`src/rtl/risc_pkg.sv`:
```
// Shared definitions for the RISC sequencer: opcode values, ALU-op membership,
// the phase/state encoding and the bundle of control strobes.
package risc_pkg;

  localparam logic [2:0] OP_HLT = 3'd0;
  localparam logic [2:0] OP_SKZ = 3'd1;
  localparam logic [2:0] OP_ADD = 3'd2;
  localparam logic [2:0] OP_AND = 3'd3;
  localparam logic [2:0] OP_XOR = 3'd4;
  localparam logic [2:0] OP_LDA = 3'd5;
  localparam logic [2:0] OP_STO = 3'd6;
  localparam logic [2:0] OP_JMP = 3'd7;

  // Phases 0-7 keep their numeric value so the low bits double as the phase
  // output; HALTED sits outside that range.
  typedef enum logic [3:0] {
    INST_ADDR  = 4'd0,
    INST_FETCH = 4'd1,
    INST_LOAD  = 4'd2,
    IDLE       = 4'd3,
    OP_ADDR    = 4'd4,
    OP_FETCH   = 4'd5,
    ALU_OP     = 4'd6,
    STORE      = 4'd7,
    HALTED     = 4'd8
  } state_t;

  typedef struct packed {
    logic sel;
    logic rd;
    logic wr;
    logic ld_ir;
    logic ld_ac;
    logic pc_inc;
    logic pc_load;
    logic data_e;
    logic halt;
  } ctrl_t;

  // Instructions that read an operand from memory and write the accumulator.
  function automatic logic is_aluop(input logic [2:0] op);
    return (op == OP_ADD) || (op == OP_AND) || (op == OP_XOR) || (op == OP_LDA);
  endfunction

endpackage

```
`src/rtl/risc_controller.sv`:
```
// Eight-phase instruction sequencer: one state register plus a Moore decode of
// state and opcode driving the datapath strobes.
module risc_controller
  import risc_pkg::*;
(
  input  logic       clk,
  input  logic       clear,
  input  logic [2:0] opcode,
  input  logic       zero,
  input  logic       mem_ready,
  input  logic       start,
  output logic       sel,
  output logic       rd,
  output logic       wr,
  output logic       ld_ir,
  output logic       ld_ac,
  output logic       pc_inc,
  output logic       pc_load,
  output logic       data_e,
  output logic       halt,
  output logic [2:0] phase
);

  state_t state;
  ctrl_t  ctrl;
  logic   alu;

  assign alu = is_aluop(opcode);

  always_ff @(posedge clk or posedge clear) begin
    if (clear) begin
      state <= INST_ADDR;
    end else begin
      case (state)
        INST_ADDR:  state <= INST_FETCH;
        INST_FETCH: if (mem_ready) state <= INST_LOAD;
        INST_LOAD:  state <= IDLE;
        IDLE:       state <= OP_ADDR;
        OP_ADDR:    state <= (opcode == OP_HLT) ? HALTED : OP_FETCH;
        // Only instructions that consume an operand wait for read data.
        OP_FETCH:   if (!alu || mem_ready) state <= ALU_OP;
        ALU_OP:     state <= STORE;
        STORE:      state <= INST_ADDR;
        HALTED:     if (start) state <= INST_ADDR;
        default:    state <= INST_ADDR;
      endcase
    end
  end

  always_comb begin
    ctrl = '0;
    case (state)
      INST_ADDR: begin
        ctrl.sel = 1'b1;
      end
      INST_FETCH: begin
        ctrl.sel = 1'b1;
        ctrl.rd  = 1'b1;
      end
      INST_LOAD, IDLE: begin
        ctrl.sel   = 1'b1;
        ctrl.rd    = 1'b1;
        ctrl.ld_ir = 1'b1;
      end
      OP_ADDR: begin
        ctrl.pc_inc = 1'b1;
      end
      OP_FETCH: begin
        ctrl.rd = alu;
      end
      ALU_OP: begin
        ctrl.rd      = alu;
        ctrl.pc_inc  = (opcode == OP_SKZ) && zero;
        ctrl.pc_load = (opcode == OP_JMP);
        ctrl.data_e  = (opcode == OP_STO);
      end
      STORE: begin
        ctrl.rd      = alu;
        ctrl.ld_ac   = alu;
        ctrl.pc_load = (opcode == OP_JMP);
        ctrl.wr      = (opcode == OP_STO);
        ctrl.data_e  = (opcode == OP_STO);
      end
      HALTED: begin
        ctrl.halt = 1'b1;
      end
      default: ctrl = '0;
    endcase
  end

  always_comb begin
    sel     = ctrl.sel;
    rd      = ctrl.rd;
    wr      = ctrl.wr;
    ld_ir   = ctrl.ld_ir;
    ld_ac   = ctrl.ld_ac;
    pc_inc  = ctrl.pc_inc;
    pc_load = ctrl.pc_load;
    data_e  = ctrl.data_e;
    halt    = ctrl.halt;
    phase   = (state == HALTED) ? 3'd0 : state[2:0];
  end

endmodule
```
`config.mk`:
```
export PLATFORM = ihp-sg13g2
export DESIGN_NAME = risc_controller
export DESIGN_NICKNAME = d
export VERILOG_FILES = /design/src/rtl/risc_pkg.sv /design/src/rtl/risc_controller.sv
export SDC_FILE = /design/constraint.sdc
export NUM_CORES = 1
export LEC_CHECK = 0
export ABC_AREA = 1
export BUFFER_PORTS_ARGS = -buffer_cell sg13g2_buf_4
export CAP_MARGIN = 10
export CORE_AREA = 20 20 83 86
export DETAILED_ROUTE_END_ITERATION = 7
export DIE_AREA = 0 0 103 106
export PLACE_DENSITY_LB_ADDON = 0.1
export SYNTH_ARGS = -nofsm -noshare
export SYNTH_HDL_FRONTEND = slang
export SYNTH_SLANG_ARGS = --single-unit
```
`constraint.sdc`:
```
create_clock -name clk -period 0.8 [get_ports clk]
set_input_delay 0.16 -clock clk [delete_from_list [all_inputs] [get_ports clk]]
set_output_delay 0.16 -clock clk [all_outputs]
set_load 0.05 [all_outputs]
```
* Word-level counts from Yosys, hierarchy flattened
Cells that the tools add are included.
** Word-level totals
- Word-level logic and storage cells :: 47
- Register bits :: 4
- Input bits :: 8
- Output and inout bits :: 12
** Operators by class
- Equality and inequality tests :: 18
- Multiplexer cells :: 14
- Reduce and logical (&&, ||, !) cells :: 14
** Operators with widths (number)
- one-hot mux 4 bit (8 select lines) :: 1
- equality test 4 x 3 -> 1 bit (second input constant) :: 4
- two-way mux 4 bit :: 4
- equality test 3 bit (second input constant) :: 4
- equality test 4 x 2 -> 1 bit (second input constant) :: 2
- equality test 3 x 2 -> 1 bit (second input constant) :: 2
- inequality test 2 bit (second input constant) :: 3
- OR reduction 3 bit :: 2
- two-way mux 1 bit :: 5
- equality test 4 x 1 -> 1 bit (second input constant) :: 1
- equality test 4 bit (second input constant) :: 1
- logical NOT 4 bit :: 1
- logical OR 1 bit :: 4
- one-hot mux 1 bit (2 select lines) :: 2
- OR reduction 2 bit :: 2
- OR reduction 4 bit :: 1
- equality test 3 x 1 -> 1 bit (second input constant) :: 1
- logical NOT 3 bit :: 1
- two-way mux 3 bit :: 1
- AND reduction 3 bit :: 1
- two-way mux 2 bit :: 1
- logical AND 1 bit :: 1
- logical NOT 1 bit :: 1

* Logic depth before layout (Yosys ltp)
Gate-level depths: netlist of the first run.
- Word-level depth :: 8
- Gate-level depth with buffers :: 6
- Mapped depth without buffers :: 6

* Least setup slack after synthesis of the first run
Ideal clock, no wire load.
- Path kind :: flip-flop to output port
- Start :: register state[2]
- End :: output ld_ac
- Path buffers :: 0
- Path slack :: -422 ps
- Cell stages (with the launch flop) :: 5
- Data arrival time :: 1062 ps
- Required time :: 640 ps
- Cells stage by stage :: dfrbpq_1 -> inv_1 -> nor2_1 -> inv_1 -> nor4_1
** On the way
- Longest elaborated chain between the ends :: 2
** Ends and longest elaborated chain
- start: declaration :: RTL line risc_controller.sv:24 : state_t state;
- start signal: assignment :: RTL line risc_controller.sv:39 : OP_ADDR: state <= (opcode == OP_HLT) ? HALTED : OP_FETCH;
- equality test 4 x 3 -> 1 bit :: RTL line risc_controller.sv:52 : case (state)
- two-way mux 1 bit :: RTL line risc_controller.sv:52
- end: declaration :: RTL line risc_controller.sv:16 : output logic ld_ac,
No other way between the ends.

* Final worst setup path of the first run
- Start :: register state[3]
- End :: output wr
** On the way
- Longest elaborated chain between the ends :: 2
** Ends and longest elaborated chain
- equality test 4 x 3 -> 1 bit :: RTL line risc_controller.sv:52
- two-way mux 1 bit :: RTL line risc_controller.sv:52
- end: declaration :: RTL line risc_controller.sv:14 : output logic wr,
No other way between the ends.

==> impl_metrics.py, run 1 <==
metrics = {
    "synth": {
        "yosys-top-cells-area": "dfrbpq_1, nand2_1, inv_1",
        "synthesis.area_um2": 610,
        "ys.flop_type": "dfrbpq_1",
        "synth_cell_types": 18,
        "ys_ff_latch": 4,
        "synthTopCellsByCount": "nand2_1, inv_1, nor2_1",
        "synth_top_area_share_pct": 32.1,
        "synth_most_common_cell": "nand2_1",
        "yosysTopAreaCell": "dfrbpq_1",
        "yosys_warnings": 1,
        "avgSynthCellArea_um2": 10.9,
        "syn_nets": 64,
        "syn_inst": 56,
        "ys_seq_area_share_pct": 32.1,
    },
    "worst_setup_path": {
        "r2r_slack_ps": -50,
        "crit_arrival_ps": 820,
        "r2r-end": "state[0]$_DFFE_PP0P_",
        "cp_cell_sequence": "inv_4 -> nand3_1 -> buf_4 -> nor3_2 -> and2_2 -> buf_8",
        "cp_slowest_cell": "dfrbpq_2",
        "required_ps": 640,
        "reg2reg_depth": 9,
        "path_class": "reg2out",
        "setup.worst_path.start": "state[3]$_DFFE_PP0P_",
        "cpPeakStageDelay_ps": 190,
        "crit_fanout": 3,
        "start_kind": "flip-flop",
        "crit_path_end_kind": "output port",
        "r2r_start": "state[3]$_DFFE_PP0P_",
    },
    "finish": {
        "final-instance-count-excl-fill": 102,
        "top_register": "state",
        "antenna_cells": 0,
        "reg_top3": "state (4)",
        "fin_nets": 112,
        "syn2layout_area_growth_pct": 110,
        "largest_reg_flops": 4,
        "drive_gt1_share_pct": 52.9,
        "fin_area_mm2": 0.00128,
    },
    "clock_tree": {
        "cts_tree": "done",
        "clock_path_buffers": 2,
        "htree_levels": 1,
        "holdBufCountCts": 0,
        "cts_buffers": 3,
        "clk_pin_slew_worst_paths_ps": 30,
        "insertion_delay_ps": 140,
        "clock_sinks": 4,
        "cts-root-buf": "buf_2",
    },
    "hold_path": {
        "whs_path_depth": 4,
        "hold_end": "state[3]$_DFFE_PP0P_",
        "hp-start": "start",
        "hp-class": "in2reg",
    },
    "sta": {
        "fmax_mhz": 1020,
        "timing.final.crit_period_ps": 980,
        "fin_ws_ps": -180,
        "fin_crit_sh_pct": 123,
        "finalClockSkew_ps": 6.39,
        "rsz0062_at_grt": "true",
        "hold_violations": 0,
        "worst_slew_pin_slew_ps": 184,
        "timing.setup.tns_ps": -1300,
        "timing.final.max_slew_violations": 0,
        "fanout_violations": 0,
        "setup_viol": 13,
        "relSlewSlack_pct": 92.6,
    },
    "power": {
        "p_per_area_mw_per_mm2": 1590,
        "power_leakage_nw": 164,
        "vdd_drop_max_uv": 10800,
    },
    "routing": {
        "antenna_left": 0,
        "drt_wl_total_um": 2040,
        "drtIter0Drc": 13,
        "vias": 466,
        "viasPerCell": 4.57,
        "drc": 0,
        "wl_per_cell_um": 20.0,
        "firstDrtPassIters": 2,
    },
    "flow_run": {
        "drv_cap": 0,
    },
    "place": {
        "port_buffers": 19,
        "dp_cells": 91,
        "hpwl_um": 1680,
        "dpl_cell_area_mm2": 0.00102,
        "place_congestion": 0.504,
        "post-place-ws_ps": -96.0,
    },
    "floorplanning": {
        "chipHeight_um": 106,
        "die_w_um": 103,
        "boundaryPins": 20,
        "coreArea_mm2": 0.00377,
        "rows": 16,
        "taps": 0,
        "floorplan.initialDensity_pct": 16.2,
        "dieArea_mm2": 0.0109,
    },
    "global_route": {
        "grt_pass1_wl_um": 3300,
        "grtUsageTotal_pct": 2.86,
        "gr-total-overflow": 0,
        "grt_max_degree": 6,
        "antenna_found_initial": 0,
        "grt_pass1_vias": 545,
    },
    "run_status": {
        "outcome": "finished, violations left",
        "violations": "setup timing",
    },
}
==> repair_timing <==
action / in CTS / in global routing
setup buffers: 10 / 3
gates resized for setup: 28 / 7
endpoints found under the setup margin: 12 / 15
pin swaps: 10 / 1
==> critical path, delay by kind of cell (launching register included) <==
family	cells	cell delay, ps
AND/OR/NAND/NOR	3	290
flip-flops	1	190
buffers and inverters	3	220
==> cells by family after synthesis <==
logic type	synth area share, %
AND/OR/NAND/NOR	44.6
flip-flops	32.1
XOR/XNOR	2.38
AO/OA/AOI/OAI	6.55
buffers and inverters	14.3
==> cell type report <==
class,count,area [um^2]
inverters,11,70.8
multi-input cells,38,392
flip-flops and latches,4,201
repair buffers,46,590
clock buffers,3,27.2
fillers,272,2490
==> worst max path at each step <==
stage | to | slack, ps
after CTS | wr | -190
after floorplan | wr | -310
after global routing | ld_ac | -250
after detailed placement | wr | -100
final | wr | -180
after global placement | wr | -80
==> through the flow <==
stage	hold WS (ps)	power, mW	util (%)
5_1_grt	286	2.18	33.9
3_5_place_dp	405	1.52	27.1
6_report	265	2.03	33.9
4_1_cts	270	1.97	32.9
2_1_floorplan	300	1.05	-
3_3_place_gp	411	1.53	27.1
==> power breakdown <==
| part | total [mW] | internal, mW | switching, mW |
|---|---|---|---|
| logic | 1.46 | 0.702 | 0.756 |
| registers | 0.449 | 0.395 | 0.0535 |
| clock network | 0.126 | 0.0731 | 0.0523 |
| total | 2.03 | 1.17 | 0.861 |
==> routing by layer <==
layer	part of all wire, %	wire, um	track usage (%)	vias to the layer above
Metal5	0	0	0	-
Metal4	0	0	0	0
Metal3	40	812	4.15	0
Metal2	60	1230	7.86	195
Metal1	-	-	-	271
==> cells in the final DEF (no fill, tap or decap), drive strengths merged <==
cell type  synthesis  layout
nand2b             1       1
nor2               7       7
nand4              1       1
a21o               1       1
nor4               1       1
nor2b              1       1
dfrbpq             4       4
xnor2              1       1
nand2             14      14
inv               11      11
buf                3      49
o21ai              1       1
and2               1       1
a21oi              2       2
nor3               5       5
nand3              2       2
No activity file was read; power rests on OpenSTA's default activity.
==> run 2, diff against run 1 <==
--- a/config.mk
+++ b/config.mk
@@ -9,8 +9,10 @@
 export BUFFER_PORTS_ARGS = -buffer_cell sg13g2_buf_4
 export CAP_MARGIN = 10
 export CORE_AREA = 20 20 83 86
+export CTS_CLUSTER_SIZE = 8
 export DETAILED_ROUTE_END_ITERATION = 7
 export DIE_AREA = 0 0 103 106
+export MAX_ROUTING_LAYER = Metal4
 export PLACE_DENSITY_LB_ADDON = 0.1
 export SYNTH_ARGS = -nofsm -noshare
 export SYNTH_HDL_FRONTEND = slang
==> impl_metrics.py, run 2 (synthesis results as in run 1) <==
metrics = {
    "clock_tree": {
        "htree_levels": 1,
        "clk_pin_slew_worst_paths_ps": 30,
        "cts_tree": "done",
        "insertion_delay_ps": 140,
        "cts-root-buf": "buf_2",
        "clock_path_buffers": 2,
        "cts_buffers": 3,
        "clock_sinks": 4,
        "holdBufCountCts": 0,
    },
    "routing": {
        "drc": 0,
        "drt_wl_total_um": 2050,
        "vias": 474,
        "antenna_left": 0,
        "drtIter0Drc": 14,
        "wl_per_cell_um": 20.1,
        "viasPerCell": 4.65,
        "firstDrtPassIters": 2,
    },
    "sta": {
        "fmax_mhz": 1020,
        "fin_crit_sh_pct": 123,
        "worst_slew_pin_slew_ps": 184,
        "setup_viol": 12,
        "timing.final.crit_period_ps": 981,
        "fin_ws_ps": -181,
        "finalClockSkew_ps": 5.46,
        "timing.final.max_slew_violations": 0,
        "timing.setup.tns_ps": -1310,
        "fin_worst_hold_slack_ps": 267,
        "hold_violations": 0,
        "fanout_violations": 0,
        "relSlewSlack_pct": 92.6,
        "rsz0062_at_grt": "true",
    },
    "finish": {
        "fin_nets": 112,
        "final_cell_mix": "buf_1, nand2_1, buf_4",
        "antenna_cells": 0,
        "top_register": "state",
        "drive_gt1_share_pct": 52.9,
        "final_common_cell": "buf_1",
        "reg_top3": "state (4)",
        "fill_cells": 272,
        "syn2layout_area_growth_pct": 110,
        "largest_reg_flops": 4,
    },
    "global_route": {
        "grt_pass1_vias": 550,
        "antenna_found_initial": 0,
        "gr-total-overflow": 0,
        "grtUsageTotal_pct": 4.02,
        "grt_max_degree": 6,
        "grt_pass1_wl_um": 3300,
    },
    "worst_setup_path": {
        "crit_fanout": 3,
        "crit_arrival_ps": 820,
        "cp_cell_sequence": "inv_4 -> nand3_1 -> buf_4 -> nor3_2 -> and2_2 -> buf_8",
        "start_kind": "flip-flop",
        "path_class": "reg2out",
        "r2r_slack_ps": -50,
        "crit_family": "simple AND/OR/NAND/NOR gates",
        "path_buf_inv": 3,
        "cp_slowest_cell": "dfrbpq_2",
        "crit_path_end_kind": "output port",
        "cpPeakStageDelay_ps": 190,
        "required_ps": 640,
    },
    "floorplanning": {
        "taps": 0,
        "coreArea_mm2": 0.00377,
        "boundaryPins": 20,
        "dieArea_mm2": 0.0109,
        "rows": 16,
        "chipHeight_um": 106,
        "die_w_um": 103,
        "floorplan.initialDensity_pct": 16.2,
    },
    "place": {
        "place_congestion": 0.622,
        "port_buffers": 19,
        "hpwl_um": 1680,
    },
    "power": {
        "power_leakage_nw": 164,
        "vdd_drop_max_uv": 10800,
        "p_per_area_mw_per_mm2": 1590,
    },
    "hold_path": {
        "hp-class": "in2reg",
    },
    "run_status": {
        "violations": "setup timing",
        "outcome": "finished, violations left",
    },
    "flow_run": {
        "drv_cap": 0,
    },
}
-- run 2: cell counts in the layout (fill, tap and decap cells not counted) --
No cell type changed its count.
-- run 2: timing repair --
action                     4_1_cts  5_1_grt
gates cloned                     0        0
pin swaps                       10        1
setup endpoints to repair       12       15
resized for setup               28        7
setup buffers                   10        3
-- run 2: path summary, 6_finish.rpt --
| path | depth (start not counted) | end | startpoint |
|---|---|---|---|
| min in group asynchronous | 2 | state[2]$_DFFE_PP0P_ | clear |
| worst max-delay path | 6 | wr | state[3]$_DFFE_PP0P_ |
| worst max register to register | 9 | state[0]$_DFFE_PP0P_ | state[3]$_DFFE_PP0P_ |
| worst min-delay path | 4 | state[3]$_DFFE_PP0P_ | start |
| max in group asynchronous | 2 | state[1]$_DFFE_PP0P_ | clear |
| worst min register to register | 3 | state[2]$_DFFE_PP0P_ | state[0]$_DFFE_PP0P_ |
-- run 2: metrics by stage --
step,power (mW),cells,area (um^2),worst slack [ps],util [%]
final,2.03,102,1280,-181,33.9
after global placement,1.53,91,1020,-81.7,27.1
after floorplan,1.05,56,628,-307,-
after CTS,1.97,100,1240,-193,32.9
after global routing,2.18,102,1280,-249,33.9
after detailed placement,1.52,91,1020,-96.0,27.1
-- run 2: worst min-delay path: stages --
cell and delay [ps]:
buf_4 60, inv_1 30, nand4_1 60, nand2_1 40
-- run 2: routing by layer --
metal,wire [um],up-vias,track usage [%]
Metal1,-,270,-
Metal3,816,2,4.15
Metal5,0,-,-
Metal2,1230,202,7.86
Metal4,2,0,0
-- run 2: area by class of cell --
cell class	count	area (um^2)	share of cell area [%]
repair buffers	46	590	46.0
multi-input cells	38	392	30.6
flip-flops and latches	4	201	15.7
inverters	11	70.8	5.52
clock buffers	3	27.2	2.12
-- run 2: power by group --
part | internal (mW) | switching (mW) | total, mW
sequential | 0.395 | 0.0532 | 0.449
clock | 0.0731 | 0.0515 | 0.125
combinational | 0.702 | 0.759 | 1.46
==> run 3, diff against run 2 <==
--- a/config.mk
+++ b/config.mk
@@ -8,6 +8,8 @@
 export ABC_AREA = 1
 export BUFFER_PORTS_ARGS = -buffer_cell sg13g2_buf_4
 export CAP_MARGIN = 10
+export CELL_PAD_IN_SITES_DETAIL_PLACEMENT = 1
+export CELL_PAD_IN_SITES_GLOBAL_PLACEMENT = 2
 export CORE_AREA = 20 20 83 86
 export CTS_CLUSTER_SIZE = 8
 export DETAILED_ROUTE_END_ITERATION = 7
==> impl_metrics.py, run 3 (synthesis results as in run 1) <==
metrics = {
    "finish": {
        "final_cell_mix": "buf_4, buf_2, buf_8, buf_1, nand2_1",
        "syn2layout_area_growth_pct": 101,
        "reg_top3": "state (4)",
        "final_common_cell": "buf_4",
        "final-instance-count-excl-fill": 94,
        "top_register": "state",
        "fin_util_pct": 32.5,
        "fin_nets": 104,
        "largest_reg_flops": 4,
        "drive_gt1_share_pct": 59.6,
        "antenna_cells": 0,
    },
    "worst_setup_path": {
        "crit_path_end_kind": "output port",
        "required_ps": 640,
        "cp_slowest_cell": "dfrbpq_2",
        "start_kind": "flip-flop",
        "cp_cell_sequence": "inv_4 -> nand3_1 -> buf_4 -> nor3_2 -> and2_2 -> buf_8",
        "path_class": "reg2out",
        "cpPeakStageDelay_ps": 190,
        "crit_fanout": 3,
        "crit_arrival_ps": 820,
    },
    "floorplanning": {
        "coreArea_mm2": 0.00377,
        "die_w_um": 103,
        "boundaryPins": 20,
        "dieArea_mm2": 0.0109,
        "chipHeight_um": 106,
        "floorplan.initialDensity_pct": 16.2,
        "rows": 16,
        "taps": 0,
    },
    "power": {
        "totalPowerFinal_mw": 1.93,
        "power_leakage_nw": 162,
        "seqPwrFrac_pct": 23.2,
        "p_per_area_mw_per_mm2": 1580,
        "switching_power_mw": 0.830,
        "switching_share_pct": 43.0,
        "vdd_drop_max_uv": 6620,
        "p_int_mw": 1.10,
        "power_frac_comb_pct": 70.3,
        "pwr-share-clk_pct": 6.5,
    },
    "clock_tree": {
        "clock_sinks": 4,
        "clock_path_buffers": 2,
        "htree_levels": 1,
        "cts_buffers": 3,
        "holdBufCountCts": 0,
        "insertion_delay_ps": 140,
        "cts_tree": "done",
        "cts-root-buf": "buf_2",
        "clk_pin_slew_worst_paths_ps": 30,
    },
    "place": {
        "hpwl_um": 1740,
        "post-place-ws_ps": -86.5,
        "place_congestion": 0.629,
        "port_buffers": 19,
        "dp_cells": 86,
    },
    "routing": {
        "wl_metal3_um": 834,
        "drc": 0,
        "route.metal4.wl_um": 0,
        "wl_metal2_um": 1150,
        "drt_wl_total_um": 1980,
        "firstDrtPassIters": 2,
        "viasPerCell": 4.56,
        "drtIter0Drc": 7,
        "antenna_left": 0,
        "vias": 429,
        "wl_per_cell_um": 21.1,
    },
    "global_route": {
        "grtUsageTotal_pct": 3.99,
        "gr-total-overflow": 0,
        "antenna_found_initial": 0,
        "grt_pass1_wl_um": 3220,
        "grt_max_degree": 6,
        "grt_pass1_vias": 503,
    },
    "run_status": {
        "outcome": "finished, violations left",
        "violations": "setup timing",
    },
    "sta": {
        "fanout_violations": 0,
        "fin_worst_hold_slack_ps": 253,
        "fin_crit_sh_pct": 122,
        "finalClockSkew_ps": 2.13,
        "hold_violations": 0,
        "setup_viol": 12,
        "timing.final.crit_period_ps": 975,
        "relSlewSlack_pct": 91.8,
        "rsz0062_at_grt": "true",
        "worst_slew_pin_slew_ps": 207,
        "fmax_mhz": 1030,
        "fin_ws_ps": -175,
        "timing.final.max_slew_violations": 0,
    },
    "flow_run": {
        "drv_cap": 0,
    },
    "hold_path": {
        "hp-class": "in2reg",
    },
}
-- run 3: area by class of cell --
class                           count  area, um^2
Inverter                           11        72.6
Fill cell                         287        2550
Clock buffer                        3        27.2
Sequential cell                     4         203
Multi-Input combinational cell     38         390
Timing Repair Buffer               38         532
-- run 3: path summary, 6_finish.rpt --
path | start | end | slack [ps] | cells after the start
worst max-delay path | state[3]$_DFFE_PP0P_ | wr | -180 | 6
worst min-delay path | start | state[3]$_DFFE_PP0P_ | 250 | 4
worst max register to register | state[3]$_DFFE_PP0P_ | state[2]$_DFFE_PP0P_ | -70 | 9
max in group asynchronous | clear | state[0]$_DFFE_PP0P_ | 480 | 2
worst min register to register | state[0]$_DFFE_PP0P_ | state[2]$_DFFE_PP0P_ | 380 | 3
min in group asynchronous | clear | state[3]$_DFFE_PP0P_ | 300 | 2
-- run 3: layer usage --
layer	track usage [%]	share of wire [%]
Metal4	0	0
Metal5	-	0
Metal3	3.92	42
Metal2	8.09	58
-- run 3: through the flow --
step | area [um^2] | TNS, ps
after CTS | 1150 | -1720
after global routing | 1220 | -2130
after global placement | 985 | -348
final | 1220 | -1360
after detailed placement | 985 | -399
after floorplan | 628 | -1450
-- run 3: power by group through the flow --
stage | Sequential (mW) | Combinational, mW | Clock, mW
final | 0.448 | 1.36 | 0.125
after global routing | 0.457 | 1.47 | 0.146
after CTS | 0.431 | 1.25 | 0.128
after detailed placement | 0.432 | 1.05 | 0
after global placement | 0.430 | 1.05 | 0
after floorplan | 0.448 | 0.605 | 0
-- run 3: worst max-delay path, delay by kind of cell (launching register included) --
kind | cells | cell delay, ps
buf+inv | 3 | 200
flops | 1 | 190
simple gates | 3 | 280
-- run 3: repair_timing --
action	CTS	global route
setup endpoints to repair	13	15
pin swaps	11	4
setup buffers	6	1
gates resized for setup	21	14
